===== src/rtl/mem_arb_pkg.sv =====
// Shared types for the cache-to-memory port arbiter: FSM states, op encoding, width defaults.
package mem_arb_pkg;

  localparam int unsigned ADDR_W_DEF = 28;
  localparam int unsigned DATA_W_DEF = 128;

  typedef enum logic [1:0] {
    StIdle    = 2'd0,
    StGrant   = 2'd1,
    StRelease = 2'd2
  } arb_state_e;

  typedef enum logic {
    OP_RD = 1'b0,
    OP_WR = 1'b1
  } arb_op_e;

  // A request with both read and write raised is treated as a write.
  function automatic arb_op_e op_of(input logic wr);
    return wr ? OP_WR : OP_RD;
  endfunction

endpackage


===== src/rtl/rr_arb2.sv =====
// Two-way picker between I (side 0) and D (side 1), round-robin or D-wins-ties.
module rr_arb2 #(
  parameter bit FIXED_PRIO = 1'b0
) (
  input  logic clk_i,
  input  logic rst_ni,
  input  logic req_icache_i,
  input  logic req_dcache_i,
  input  logic update_i,
  output logic pick_d_o
);

  logic last_d_q;

  always_comb begin
    if (req_icache_i && req_dcache_i) begin
      pick_d_o = FIXED_PRIO ? 1'b1 : ~last_d_q;
    end else begin
      pick_d_o = req_dcache_i;
    end
  end

  // Pointer resets to D so that I wins the first tie.
  always_ff @(posedge clk_i or negedge rst_ni) begin
    if (!rst_ni) begin
      last_d_q <= 1'b1;
    end else if (update_i) begin
      last_d_q <= pick_d_o;
    end
  end

endmodule


===== src/rtl/mem_port_arbiter.sv =====
// Shares one line-wide memory port between I_cache and D_cache, with a per-grant watchdog.
module mem_port_arbiter
  import mem_arb_pkg::*;
#(
  parameter int unsigned ADDR_W     = ADDR_W_DEF,
  parameter int unsigned DATA_W     = DATA_W_DEF,
  parameter bit          FIXED_PRIO = 1'b0,
  parameter int unsigned TIMEOUT    = 1024
) (
  input  logic              clk,
  input  logic              rst_n,
  input  logic              i_read,
  input  logic              i_write,
  input  logic [ADDR_W-1:0] i_addr,
  input  logic [DATA_W-1:0] i_wdata,
  output logic [DATA_W-1:0] i_rdata,
  output logic              i_ready,
  input  logic              d_read,
  input  logic              d_write,
  input  logic [ADDR_W-1:0] d_addr,
  input  logic [DATA_W-1:0] d_wdata,
  output logic [DATA_W-1:0] d_rdata,
  output logic              d_ready,
  output logic              mem_read,
  output logic              mem_write,
  output logic [ADDR_W-1:0] mem_addr,
  output logic [DATA_W-1:0] mem_wdata,
  input  logic [DATA_W-1:0] mem_rdata,
  input  logic              mem_ready,
  output logic              grant_d,
  output logic              err
);

  localparam int unsigned      CntW       = (TIMEOUT > 0) ? $clog2(TIMEOUT + 1) : 1;
  localparam logic [CntW-1:0]  TimeoutVal = CntW'(TIMEOUT);

  arb_state_e        state_q, state_d;
  arb_op_e           op_q, op_d;
  logic              grant_d_q, grant_d_d;
  logic              mem_read_q, mem_read_d;
  logic              mem_write_q, mem_write_d;
  logic [ADDR_W-1:0] mem_addr_q, mem_addr_d;
  logic [DATA_W-1:0] mem_wdata_q, mem_wdata_d;
  logic [DATA_W-1:0] i_rdata_q, i_rdata_d;
  logic [DATA_W-1:0] d_rdata_q, d_rdata_d;
  logic              i_ready_q, i_ready_d;
  logic              d_ready_q, d_ready_d;
  logic              err_q, err_d;
  logic [CntW-1:0]   cnt_q, cnt_d;

  logic i_pend, d_pend, pick_d, arb_update, win_wr;

  assign i_pend = i_read | i_write;
  assign d_pend = d_read | d_write;

  rr_arb2 #(
    .FIXED_PRIO (FIXED_PRIO)
  ) u_arb (
    .clk_i        (clk),
    .rst_ni       (rst_n),
    .req_icache_i (i_pend),
    .req_dcache_i (d_pend),
    .update_i     (arb_update),
    .pick_d_o     (pick_d)
  );

  always_comb begin
    state_d     = state_q;
    op_d        = op_q;
    grant_d_d   = grant_d_q;
    mem_read_d  = mem_read_q;
    mem_write_d = mem_write_q;
    mem_addr_d  = mem_addr_q;
    mem_wdata_d = mem_wdata_q;
    i_rdata_d   = i_rdata_q;
    d_rdata_d   = d_rdata_q;
    i_ready_d   = 1'b0;
    d_ready_d   = 1'b0;
    err_d       = err_q;
    cnt_d       = cnt_q;
    arb_update  = 1'b0;
    win_wr      = 1'b0;

    unique case (state_q)
      StIdle: begin
        if (i_pend || d_pend) begin
          arb_update  = 1'b1;
          win_wr      = pick_d ? d_write : i_write;
          grant_d_d   = pick_d;
          op_d        = op_of(win_wr);
          mem_read_d  = ~win_wr;
          mem_write_d = win_wr;
          mem_addr_d  = pick_d ? d_addr : i_addr;
          mem_wdata_d = pick_d ? d_wdata : i_wdata;
          cnt_d       = '0;
          state_d     = StGrant;
        end
      end
      StGrant: begin
        if (mem_ready) begin
          mem_read_d  = 1'b0;
          mem_write_d = 1'b0;
          if (grant_d_q) begin
            d_ready_d = 1'b1;
            if (op_q == OP_RD) d_rdata_d = mem_rdata;
          end else begin
            i_ready_d = 1'b1;
            if (op_q == OP_RD) i_rdata_d = mem_rdata;
          end
          state_d = StRelease;
        end else if (TIMEOUT != 0) begin
          // Saturating count; err stays set until reset, the grant keeps waiting.
          if (cnt_q != TimeoutVal) cnt_d = cnt_q + CntW'(1);
          if (cnt_d == TimeoutVal) err_d = 1'b1;
        end
      end
      StRelease: state_d = StIdle;
      default:   state_d = StIdle;
    endcase
  end

  always_ff @(posedge clk or negedge rst_n) begin
    if (!rst_n) begin
      state_q     <= StIdle;
      op_q        <= OP_RD;
      grant_d_q   <= 1'b0;
      mem_read_q  <= 1'b0;
      mem_write_q <= 1'b0;
      mem_addr_q  <= '0;
      mem_wdata_q <= '0;
      i_rdata_q   <= '0;
      d_rdata_q   <= '0;
      i_ready_q   <= 1'b0;
      d_ready_q   <= 1'b0;
      err_q       <= 1'b0;
      cnt_q       <= '0;
    end else begin
      state_q     <= state_d;
      op_q        <= op_d;
      grant_d_q   <= grant_d_d;
      mem_read_q  <= mem_read_d;
      mem_write_q <= mem_write_d;
      mem_addr_q  <= mem_addr_d;
      mem_wdata_q <= mem_wdata_d;
      i_rdata_q   <= i_rdata_d;
      d_rdata_q   <= d_rdata_d;
      i_ready_q   <= i_ready_d;
      d_ready_q   <= d_ready_d;
      err_q       <= err_d;
      cnt_q       <= cnt_d;
    end
  end

  assign i_rdata   = i_rdata_q;
  assign d_rdata   = d_rdata_q;
  assign i_ready   = i_ready_q;
  assign d_ready   = d_ready_q;
  assign mem_read  = mem_read_q;
  assign mem_write = mem_write_q;
  assign mem_addr  = mem_addr_q;
  assign mem_wdata = mem_wdata_q;
  assign grant_d   = grant_d_q;
  assign err       = err_q;

endmodule

===== config.mk =====
export PLATFORM = ihp-sg13g2
export DESIGN_NAME = mem_port_arbiter
export DESIGN_NICKNAME = d
export VERILOG_FILES = /design/src/rtl/mem_arb_pkg.sv /design/src/rtl/rr_arb2.sv /design/src/rtl/mem_port_arbiter.sv
export SDC_FILE = /design/constraint.sdc
export NUM_CORES = 1
export LEC_CHECK = 0
export ABC_CLOCK_PERIOD_IN_PS = 1600
export BUFFER_PORTS_ARGS = -buffer_cell sg13g2_buf_2
export CAP_MARGIN = 30
export CORE_ASPECT_RATIO = 0.5
export CORE_MARGIN = 18
export CORE_UTILIZATION = 47
export CTS_BUF_LIST = sg13g2_buf_2
export CTS_CLUSTER_SIZE = 5
export DETAILED_ROUTE_END_ITERATION = 16
export PLACE_DENSITY_LB_ADDON = 0.1
export SYNTH_ARGS = -nofsm -noshare
export SYNTH_HDL_FRONTEND = slang
export SYNTH_SLANG_ARGS = --single-unit

===== constraint.sdc =====
create_clock -name clk -period 1.6 [get_ports clk]
set_clock_uncertainty 0.05 [all_clocks]
set_input_delay 0 -clock clk [delete_from_list [all_inputs] [get_ports clk]]
set_output_delay 0 -clock clk [all_outputs]
set_load 0.01 [all_outputs]

### Word-level counts from Yosys, hierarchy flattened

Cells that the tools add are included.

* register bits: 433
* input port bits: 447
* output and inout port bits: 418
* word-level logic and storage cells: 66

* add/sub/neg operators: 1
* eq/ne operators: 6
* mux-type cells: 27
* bitwise gates (word level): 7
* reductions and logical operators: 11

Operator list (number)
* 128-bit 2-to-1 mux: 1
* 11-bit 2-to-1 mux: 5
* 28-bit 2-to-1 mux: 1
* 11-bit one-hot mux with 2 select lines: 1
* 1-bit 2-to-1 mux: 14
* 11-bit by 1-bit adder with 11-bit output (second input constant): 1
* 11-bit == test (second input constant): 1
* 11-bit inequality test (second input constant): 1
* 3-bit AND reduction: 3
* 4-bit AND reduction: 2
* 2-bit inequality test (second input constant): 3
* 1-bit NOT: 5
* 2-bit 2-to-1 mux: 2
* 1-bit one-hot mux with 2 select lines: 2
* 2-bit one-hot mux with 2 select lines: 1
* 2-bit AND reduction: 2
* 2-bit by 1-bit == test with 1-bit output (second input constant): 1
* 2-bit zero test: 1
* 1-bit bitwise OR: 2
* 2-bit nonzero test: 1
* 1-bit logical AND: 1
* 1-bit logical OR: 1

### Logic depth before layout (Yosys ltp)

Gate-level depths: netlist (run 1).

* depth after elaboration: 7
* gate-level depth with buffers: 7
* gate-level depth less buffers: 4

### Modules after synthesis

From an unflattened synthesis (run 1), not the netlist that was laid out.

* cell total of the unflattened synthesis: 1505
* area total of the unflattened synthesis: 34056.3 sq um

By module, submodules not included
* mem_port_arbiter: times used 1, cells each 1499, area an instance 33963.8 sq um
* rr_arb2: times used 1, cells each 6, area an instance 92.5 sq um

### Worst setup path before layout (run 1)

Ideal clock, no wire load.

* path type: flip-flop to flip-flop
* start point: register state_q[0]
* end point: register d_rdata_q[100], in the netlist d_rdata[100]
* library setup time: 0.122 ns
* data arrival time: 1.003 ns
* slack: 0.425 ns
* cell stages (with the launch flop): 7
* path buffers: 2
* cell sequence: dfrbpq_1 nor2b_2 nand2_2 nor3_2 buf_16 buf_16 mux2_1

* word-level cells in the longest chain between the ends: 2

Ends and longest elaborated chain
* start: declaration: RTL line mem_port_arbiter.sv:37 `arb_state_e state_q, state_d;`
* start signal: assignment: RTL line mem_port_arbiter.sv:124 `state_q <= StIdle;`
* start signal: assignment: RTL line mem_port_arbiter.sv:138 `state_q <= state_d;`
* 2-bit by 1-bit == test with 1-bit output: RTL line mem_port_arbiter.sv:84 `unique case (state_q)`
* 4-bit AND reduction (no source line)
* end signal: assignment: RTL line mem_port_arbiter.sv:146 `d_rdata_q <= d_rdata_d;`
* end: declaration: RTL line mem_port_arbiter.sv:45 `logic [DATA_W-1:0] d_rdata_q, d_rdata_d;`

No other way between the ends.
A chain may end at the register's enable or synchronous reset.

### Final worst setup path (run 1)

* start point: register u_arb.last_d_q
* end point: register mem_read_q, in the netlist mem_read

* word-level cells in the longest chain between the ends: 6

Ends and longest elaborated chain
* start: declaration: RTL line rr_arb2.sv:13 `logic last_d_q;`
* start signal: assignment: RTL line rr_arb2.sv:28 `last_d_q <= pick_d_o;`
* 1-bit NOT: RTL line rr_arb2.sv:17 `pick_d_o = FIXED_PRIO ? 1'b1 : ~last_d_q;`
* 1-bit 2-to-1 mux: RTL line rr_arb2.sv:16 `if (req_icache_i && req_dcache_i) begin`
* 1-bit 2-to-1 mux: RTL line mem_port_arbiter.sv:88 `win_wr = pick_d ? d_write : i_write;`
* 1-bit NOT: RTL line mem_port_arbiter.sv:91 `mem_read_d = ~win_wr;`
* 1-bit 2-to-1 mux: RTL line mem_port_arbiter.sv:86 `if (i_pend || d_pend) begin`
* 1-bit one-hot mux with 2 select lines: RTL line mem_port_arbiter.sv:84
* end signal: assignment: RTL line mem_port_arbiter.sv:141 `mem_read_q <= mem_read_d;`
* end: declaration: RTL line mem_port_arbiter.sv:40 `logic mem_read_q, mem_read_d;`

No other way between the ends. The select of a mux whose other input is x is not followed.

==> flow_metrics.env, run 1 <==
export IMPL_drv_slew=0
export IMPL_mostFrequentLayoutCells="1021 x buf_2, 919 x dlygate4sd3_1, 433 x dfrbpq_1"
export IMPL_clock_root_buffer="buf_2"
export IMPL_cp_slowest_cell="dlygate4sd3_1"
export IMPL_ff_latch_area_um2=21200
export IMPL_area_delta_synth_final_pct=74.9
export IMPL_hpwlAfterDp_um=83000
export IMPL_crit_chain="inv_1, o21ai_1, dlygate4sd3_1, a221oi_1, a21oi_1, dlygate4sd3_1"
export IMPL_nFillCells=1816
export IMPL_powerDensity_nw_per_um2=777
export IMPL_r2r_start="u_arb.last_d_q"
export IMPL_drc=0
export IMPL_wirelength_um=144000
export IMPL_rsz0062_at_grt="true"
export IMPL_nWellTaps=0
export IMPL_final_antenna_net_count=0
export IMPL_antenna_found_initial=0
export IMPL_required_ps=2000
export IMPL_cp_slowest_stage_delay_ps=400
export IMPL_critPathBufInv=3
export IMPL_tightest_slew_ps=421
export IMPL_timing_slew_headroom_pct=83.2
export IMPL_grt_overflow=0
export IMPL_multi_input_area_um2=9450
export IMPL_ys_seq_area_share_pct=65.3
export IMPL_nets=3843
export IMPL_leakagePower_nw=1380
export IMPL_synthCells=1348
export IMPL_place_inst=2363
export IMPL_die_area_um2=90600
export IMPL_std_cell_rows=48
export IMPL_synth_area_leader_cell="dfrbpq_1"
export IMPL_fmax_mhz=567
export IMPL_boundaryPins=865
export IMPL_critPathTopFamily="buffers and inverters"
export IMPL_start_util_pct=48.2
export IMPL_clk_pin_slew_ps=90
export IMPL_first_pass_iters=7
export IMPL_synthTopCellsByArea="dfrbpq_1 65%, mux2_1 14%, nand2_1 7.2%"
export IMPL_cp_startpoint="u_arb.last_d_q"
export IMPL_synth_seq_cells=433
export IMPL_fin_util_pct=84.3
export IMPL_dpl_cell_area_um2=40600
export IMPL_syn_num_nets=1795
export IMPL_synth_cell_types=29
export IMPL_gp_congestion=0.576
export IMPL_cp_start_kind="register"
export IMPL_core_um2=67400
export IMPL_grt_pass1_wl_um=154000
export IMPL_cts_inserted_buffers=110
export IMPL_portBuffers=864
export IMPL_min_period_over_period_pct=110
export IMPL_worstSetupPathType="register to register"
export IMPL_cp_max_fo=4
export IMPL_ctsLongestPathBuffers=3
export IMPL_cts_sinks=433
export IMPL_drt_iter0_drc=2437
export IMPL_place_ws_ps=37.1
export IMPL_final_cells=3426
export IMPL_synth_top_area_share_pct=65.3
export IMPL_power_mw=44.2
export IMPL_end_kind="register"
export IMPL_drive_above_1_share_pct=30.5
export IMPL_die_h_um=222
export IMPL_routedWlPerCell_um=41.9
export IMPL_setup_ws_ps=-164
export IMPL_synthFlopType="dfrbpq_1"
export IMPL_synth_avg_cell_area_um2=24.1
export IMPL_max_cap_violations=0
export IMPL_critPathArrivalTime_ps=2160
export IMPL_htree_levels=4
export IMPL_violations="max-fanout violations, negative setup slack"
export IMPL_setup_viol=29
export IMPL_grt_pass1_vias=18100
export IMPL_status="complete, but fails checks"
export IMPL_die_width_um=408
export IMPL_drv_fanout=1
export IMPL_grt_max_degree=17
export IMPL_final_common_cell="buf_2"
export IMPL_period_needed_ps=1760
export IMPL_vdd_drop_max_uv=34400
export IMPL_hold_class="primary input to async pin"
export IMPL_crit_top_cell="dlygate4sd3_1"
export IMPL_finalHoldViolCount=0
export IMPL_grt_usage_pct=15.2
export IMPL_ys_warn_count=1
export IMPL_via_per_inst=6.51
export IMPL_diodes=0
export IMPL_cts_tree="built"
export IMPL_timing_hold_ws_ps=118
export IMPL_fin_tns_setup_ps=-1680
export IMPL_worstSkewPairLatency_ps=580
export IMPL_fin_area_um2=56800
export IMPL_vias=22300
export IMPL_syn_area_um2=32500
-- routing by layer --
layer	track usage, %	wire, um	up-vias
Metal1	-	-	9200
Metal5	0.169	266	-
Metal2	40.6	73100	10900
Metal3	20.1	47000	2193
Metal4	2.63	23300	40
-- cells in the mapped netlist, types with 6 or more instances --
master and number:
a21o_1 6, a21oi_1 8, a22oi_1 159, buf_1 21, buf_16 26, buf_2 43
dfrbpq_1 433, inv_1 14, mux2_1 256, nand2_1 323, nand3_1 7, nor2_1 10
o21ai_1 7
-- what timing repair did --
| item | in CTS | in global routing |
|---|---|---|
| hold endpoints to repair | 485 | 342 |
| setup buffers | 0 | 2 |
| gates resized for setup | 0 | 4 |
| endpoints found under the setup margin | 0 | 50 |
| hold buffers | 502 | 417 |
-- sequential cells by signal (all words and copies together), names as in the netlist --
| register | count |
|---|---|
| cnt_q | 11 |
| d_rdata | 128 |
| d_ready | 1 |
| err | 1 |
| grant_d | 1 |
| i_rdata | 128 |
| i_ready | 1 |
| mem_addr | 28 |
| mem_read | 1 |
| mem_wdata | 128 |
| mem_write | 1 |
| op_q | 1 |
| state_q | 2 |
| u_arb.last_d_q | 1 |
-- power breakdown --
group          switching (mW)  internal, mW
logic                    7.94          7.68
registers                2.35          21.7
clock network            3.05          1.45
total                    13.3          30.8
-- worst paths after layout --
path                       cells past startpoint  slack [ps]             end
setup / recovery                               6        -160        mem_read
hold reg to reg                                1         270     d_rdata[84]
min in group clk                               5         150      state_q[1]
max in group asynchronous                      5         740     i_rdata[97]
hold / removal                                 3         120  mem_wdata[107]
setup reg to reg                               6        -160        mem_read
-- worst min-delay path, delay by kind of cell --
| family | cells | cell delay, ps |
|---|---|---|
| buffers and inverters | 3 | 650 |
-- kinds of logic (layout without fill, tap and decap cells) --
kind of cell	count (synthesis)	in the layout	synth area share (%)
muxes	256	256	14.3
xor gates and xnor gates	1	1	0.0447
DFF	433	433	65.3
buffers and inverters	106	2184	5.68
AOI/OAI and AO/OA	183	183	6.09
and+or+nand+nor	369	369	8.64
-- layout make-up --
cell class	count	area share (%)
Timing Repair Buffer	2028	43.8
Multi-Input combinational cell	809	16.6
Sequential cell	433	37.3
Clock inverter	29	0.290
Clock buffer	113	1.80
Inverter	14	0.134
Power figures use the tool's default switching activity.
==> run 2, diff against run 1 <==
--- a/config.mk
+++ b/config.mk
@@ -8,7 +8,7 @@
 export ABC_CLOCK_PERIOD_IN_PS = 1600
 export BUFFER_PORTS_ARGS = -buffer_cell sg13g2_buf_2
 export CAP_MARGIN = 30
-export CORE_ASPECT_RATIO = 0.5
+export CORE_ASPECT_RATIO = 1.75
 export CORE_MARGIN = 18
 export CORE_UTILIZATION = 47
 export CTS_BUF_LIST = sg13g2_buf_2
==> run 2 against run 1 <==
Net effect:
- the flow still finishes with violations (max-fanout violations, negative setup slack)
- setup slack improved by 68 ps
- first-iteration DRC count rose by 40%
- flip-flop and latch count did not move
- critical path depth rose by 1
- fmax rose by 4.0%
- sequential power barely moved
- worst hold slack improved by 70 ps
- clock-buffer cell count did not move
- cell count fell by 0.35%
- register-to-register slack improved by 70 ps
- non-clock buffer count fell by 8
- largest power group unchanged
- highest routed layer unchanged
==> flow_metrics.env, run 2 (synthesized netlist as in run 1, its figures left out) <==
export IMPL_boundaryPins=865
export IMPL_end_kind="register"
export IMPL_drt_iter0_drc=3403
export IMPL_cp_max_fo=8
export IMPL_wirelength_um=163000
export IMPL_ctsLongestPathBuffers=3
export IMPL_tightest_slew_ps=341
export IMPL_powerDensity_nw_per_um2=800
export IMPL_cts_sinks=433
export IMPL_drv_fanout=1
export IMPL_timing_slew_headroom_pct=86.4
export IMPL_nFillCells=1813
export IMPL_grt_max_degree=17
export IMPL_period_needed_ps=1700
export IMPL_grt_pass1_vias=18500
export IMPL_worstSkewPairLatency_ps=570
export IMPL_antenna_found_initial=1
export IMPL_clk_pin_slew_ps=80
export IMPL_worstRegToRegCells=7
export IMPL_cts_inserted_buffers=109
export IMPL_core_um2=68200
export IMPL_setup_ws_ps=-95.8
export IMPL_violations="max-fanout violations, negative setup slack"
export IMPL_setup_viol=1
export IMPL_drive_above_1_share_pct=30.7
export IMPL_min_period_over_period_pct=106
export IMPL_worstSetupPathType="register to register"
export IMPL_drc=0
export IMPL_die_area_um2=90100
export IMPL_power_mw=45.5
export IMPL_grt_pass1_wl_um=161000
export IMPL_std_cell_rows=91
export IMPL_grt_overflow=0
export IMPL_nWellTaps=0
export IMPL_cts_tree="built"
export IMPL_ff_latch_area_um2=21200
export IMPL_final_common_cell="buf_2"
export IMPL_drv_slew=0
export IMPL_via_per_inst=6.78
export IMPL_vdd_drop_max_uv=34200
export IMPL_portBuffers=864
export IMPL_routedWlPerCell_um=47.7
export IMPL_max_cap_violations=0
export IMPL_fin_tns_setup_ps=-95.8
export IMPL_htree_levels=4
export IMPL_first_pass_iters=8
export IMPL_hpwlAfterDp_um=84800
export IMPL_area_delta_synth_final_pct=75.0
export IMPL_cp_start_kind="register"
export IMPL_hold_class="primary input to async pin"
export IMPL_clock_root_buffer="buf_2"
export IMPL_mostFrequentLayoutCells="1020 x buf_2, 924 x dlygate4sd3_1, 432 x dfrbpq_1"
export IMPL_die_width_um=235
export IMPL_fmax_mhz=590
export IMPL_critPathArrivalTime_ps=2100
export IMPL_final_antenna_net_count=0
export IMPL_multi_input_area_um2=9450
export IMPL_die_h_um=384
export IMPL_leakagePower_nw=1440
export IMPL_required_ps=2000
export IMPL_diodes=0
export IMPL_start_util_pct=47.7
export IMPL_gp_congestion=0.663
export IMPL_nets=3834
export IMPL_vias=23100
export IMPL_finalHoldViolCount=0
export IMPL_grt_usage_pct=16.3
export IMPL_status="complete, but fails checks"
-- run 2: changes by cell type in the layout (fill, tap and decap cells not counted), sizes merged --
cell	previous run	this run
dlygate4sd3	919	924
buf	1222	1209
inv	43	39
-- run 2: path summary, 6_finish.rpt --
check / from / to / slack (ps)
max: state_q[1] / mem_addr[8] / -100
min: rst_n / d_rdata[14] / 190
max reg2reg: state_q[1] / mem_addr[8] / -100
min reg2reg: mem_write / mem_write / 270
max in group asynchronous: rst_n / mem_addr[24] / 700
min in group clk: mem_ready / cnt_q[8] / 190
-- run 2: critical path, stage by stage (launching register included) --
cell and delay [ps]:
dfrbpq_1 210, or2_1 150, a221oi_1 170, buf_8 160
buf_2 160, nand2_1 100, dlygate4sd3_1 450, nand2_1 130
-- run 2: layout make-up --
cell class	instances	share of cell area [%]
Timing Repair Buffer	2020	43.9
Clock buffer	113	1.80
Sequential cell	433	37.3
Clock inverter	25	0.246
Inverter	14	0.134
Multi-Input combinational cell	809	16.6
-- run 2: routing by layer --
metal	up-vias	part of all wire, %	GRT usage (%)	routed length (um)
Metal2	11200	42	37.7	68300
Metal5	-	0.88	0.0695	1430
Metal1	9169	-	-	-
Metal3	2514	39	26.5	63500
Metal4	256	18	2.12	29700
-- run 2: timing repair --
action / in CTS / in global routing
setup endpoints to repair: 0 / 13
setup buffers: 0 / 7
hold endpoints to repair: 489 / 363
resized for setup: 0 / 7
hold buffers: 497 / 427
-- run 2: stage by stage --
stage          setup slack [ps]  cell area [um2]  util [%]  std cells  hold WS [ps]
3_3_place_gp                143            40600      59.5       2345           109
3_5_place_dp                121            40600      59.5       2345           113
2_1_floorplan               425            32500         -       1348          43.5
6_report                  -95.8            56900      83.4       3414           188
4_1_cts                    45.1            49800      73.1       2980          -458
5_1_grt                    -136            56900      83.4       3414           124
-- run 2: report_power, final --
part	internal, mW	total [mW]	switching, mW
sequential	21.7	24.3	2.58
combinational	7.75	16.8	9.02
clock	1.44	4.45	3.01
total	30.9	45.5	14.6
==> run 3, diff against run 2 <==
--- a/config.mk
+++ b/config.mk
@@ -10,7 +10,7 @@
 export CAP_MARGIN = 30
 export CORE_ASPECT_RATIO = 1.75
 export CORE_MARGIN = 18
-export CORE_UTILIZATION = 47
+export CORE_UTILIZATION = 40
 export CTS_BUF_LIST = sg13g2_buf_2
 export CTS_CLUSTER_SIZE = 5
 export DETAILED_ROUTE_END_ITERATION = 16
==> run 3 against run 2 <==
Net effect:
- the flow finishes with violations (max-fanout violations)
- design area rose by 0.26%
- die area is 15% higher
- power shrank 3.3%
- sequential share of layout area is 0.097 points lower
- worst hold slack worse by 82 ps
- sequential power barely moved
- critical endpoint is now mem_addr[14]
- largest cell class unchanged
- highest routed layer unchanged
==> flow_metrics.env, run 3 (synthesized netlist as in run 1, its figures left out) <==
export IMPL_tightest_slew_ps=301
export IMPL_grt_max_degree=17
export IMPL_fmax_mhz=629
export IMPL_min_period_over_period_pct=99.4
export IMPL_nFillCells=3050
export IMPL_die_width_um=252
export IMPL_wirelength_um=140000
export IMPL_drv_slew=0
export IMPL_critPathBufInv=3
export IMPL_timing_hold_ws_ps=105
export IMPL_boundaryPins=865
export IMPL_std_cell_rows=99
export IMPL_cp_slowest_cell="dlygate4sd3_1"
export IMPL_setup_viol=0
export IMPL_leakagePower_nw=2150
export IMPL_timing_slew_headroom_pct=88.0
export IMPL_critPathArrivalTime_ps=2000
export IMPL_antenna_found_initial=1
export IMPL_violations="max-fanout violations"
export IMPL_worstSkewPairLatency_ps=580
export IMPL_die_h_um=413
export IMPL_required_ps=2010
export IMPL_hpwlAfterDp_um=85100
export IMPL_grt_usage_pct=13.4
export IMPL_powerDensity_nw_per_um2=772
export IMPL_grt_overflow=0
export IMPL_grt_pass1_vias=18500
export IMPL_first_pass_iters=6
export IMPL_setup_ws_ps=9.64
export IMPL_nets=3849
export IMPL_finalHoldViolCount=0
export IMPL_period_needed_ps=1590
export IMPL_end_kind="register"
export IMPL_hold_class="primary input to async pin"
export IMPL_die_area_um2=104000
export IMPL_cp_slowest_stage_delay_ps=420
export IMPL_crit_chain="or2_1, a221oi_1, buf_4, buf_4, nand2_1, dlygate4sd3_1, nand2_1"
export IMPL_nWellTaps=0
export IMPL_area_delta_synth_final_pct=75.4
export IMPL_cts_tree="built"
export IMPL_routedWlPerCell_um=40.7
export IMPL_status="complete, but fails checks"
export IMPL_vias=21000
export IMPL_grt_pass1_wl_um=155000
export IMPL_start_util_pct=40.4
export IMPL_portBuffers=864
export IMPL_drc=0
export IMPL_final_common_cell="buf_2"
export IMPL_gp_congestion=0.663
export IMPL_critPathTopFamily="buffers and inverters"
export IMPL_cts_sinks=433
export IMPL_core_um2=80500
export IMPL_drv_fanout=1
export IMPL_ctsLongestPathBuffers=3
export IMPL_clock_root_buffer="buf_2"
export IMPL_via_per_inst=6.12
export IMPL_worstSetupPathType="register to register"
export IMPL_htree_levels=4
export IMPL_final_antenna_net_count=0
export IMPL_max_cap_violations=0
export IMPL_diodes=0
export IMPL_cp_start_kind="register"
export IMPL_drt_iter0_drc=1850
export IMPL_drive_above_1_share_pct=30.4
export IMPL_vdd_drop_max_uv=14200
export IMPL_place_ws_ps=52.5
export IMPL_mostFrequentLayoutCells="1015 x buf_2, 929 x dlygate4sd3_1, 432 x dfrbpq_1"
export IMPL_cts_inserted_buffers=110
export IMPL_clk_pin_slew_ps=70
export IMPL_cp_max_fo=5
[run 3: worst min-delay path, stage by stage]
cell and delay, ps:
dlygate4sd3_1 350, buf_2 140, buf_8 120
[run 3: stage by stage]
stage	setup TNS [ps]	area, um2	cells	power, mW	utilization, %
after floorplan	0	32500	1348	29.8	-
after detailed placement	0	40600	2357	36.8	50.4
final	0	57000	3435	44.0	70.9
after CTS	0	50000	3004	41.5	62.1
after global routing	-708	57000	3435	45.5	70.9
after global placement	0	40600	2355	36.6	50.4
[run 3: final timing paths]
path	startpoint	end	slack, ps	cells after the start
max	state_q[0]	mem_addr[14]	10	7
min	rst_n	i_rdata[72]	110	3
max in group asynchronous	rst_n	d_rdata[101]	760	6
min reg2reg	mem_read	mem_read	260	2
max reg2reg	state_q[0]	mem_addr[14]	10	7
min in group clk	mem_ready	cnt_q[7]	140	5
[run 3: layer usage]
layer | wire length (um) | vias to the layer above | share of wire [%] | track usage [%]
Metal1 | - | 9218 | - | -
Metal2 | 61500 | 10100 | 44 | 29.3
Metal3 | 62400 | 1613 | 45 | 23.9
Metal4 | 14500 | 129 | 10 | 0.560
Metal5 | 1470 | - | 1.1 | 0.0774
[run 3: final cells by class]
| cell class | count | area (um2) | share of cell area (%) |
|---|---|---|---|
| inverters | 14 | 76.2 | 0.134 |
| clock inverters | 32 | 174 | 0.305 |
| multi-input cells | 809 | 9450 | 16.6 |
| repair buffers | 2034 | 25100 | 44.0 |
| clock buffers | 113 | 1030 | 1.80 |
| flip-flops and latches | 433 | 21200 | 37.2 |
[run 3: power breakdown]
group	switching (mW)	total, mW	internal (mW)
combinational	7.95	15.8	7.82
sequential	2.29	24.0	21.7
clock	2.79	4.24	1.44
[run 3: what timing repair did]
action | 4_1_cts | 5_1_grt
endpoints found under the hold margin | 495 | 366
setup buffers | 0 | 4
hold buffers | 502 | 427
endpoints found under the setup margin | 0 | 69
resized for setup | 0 | 14
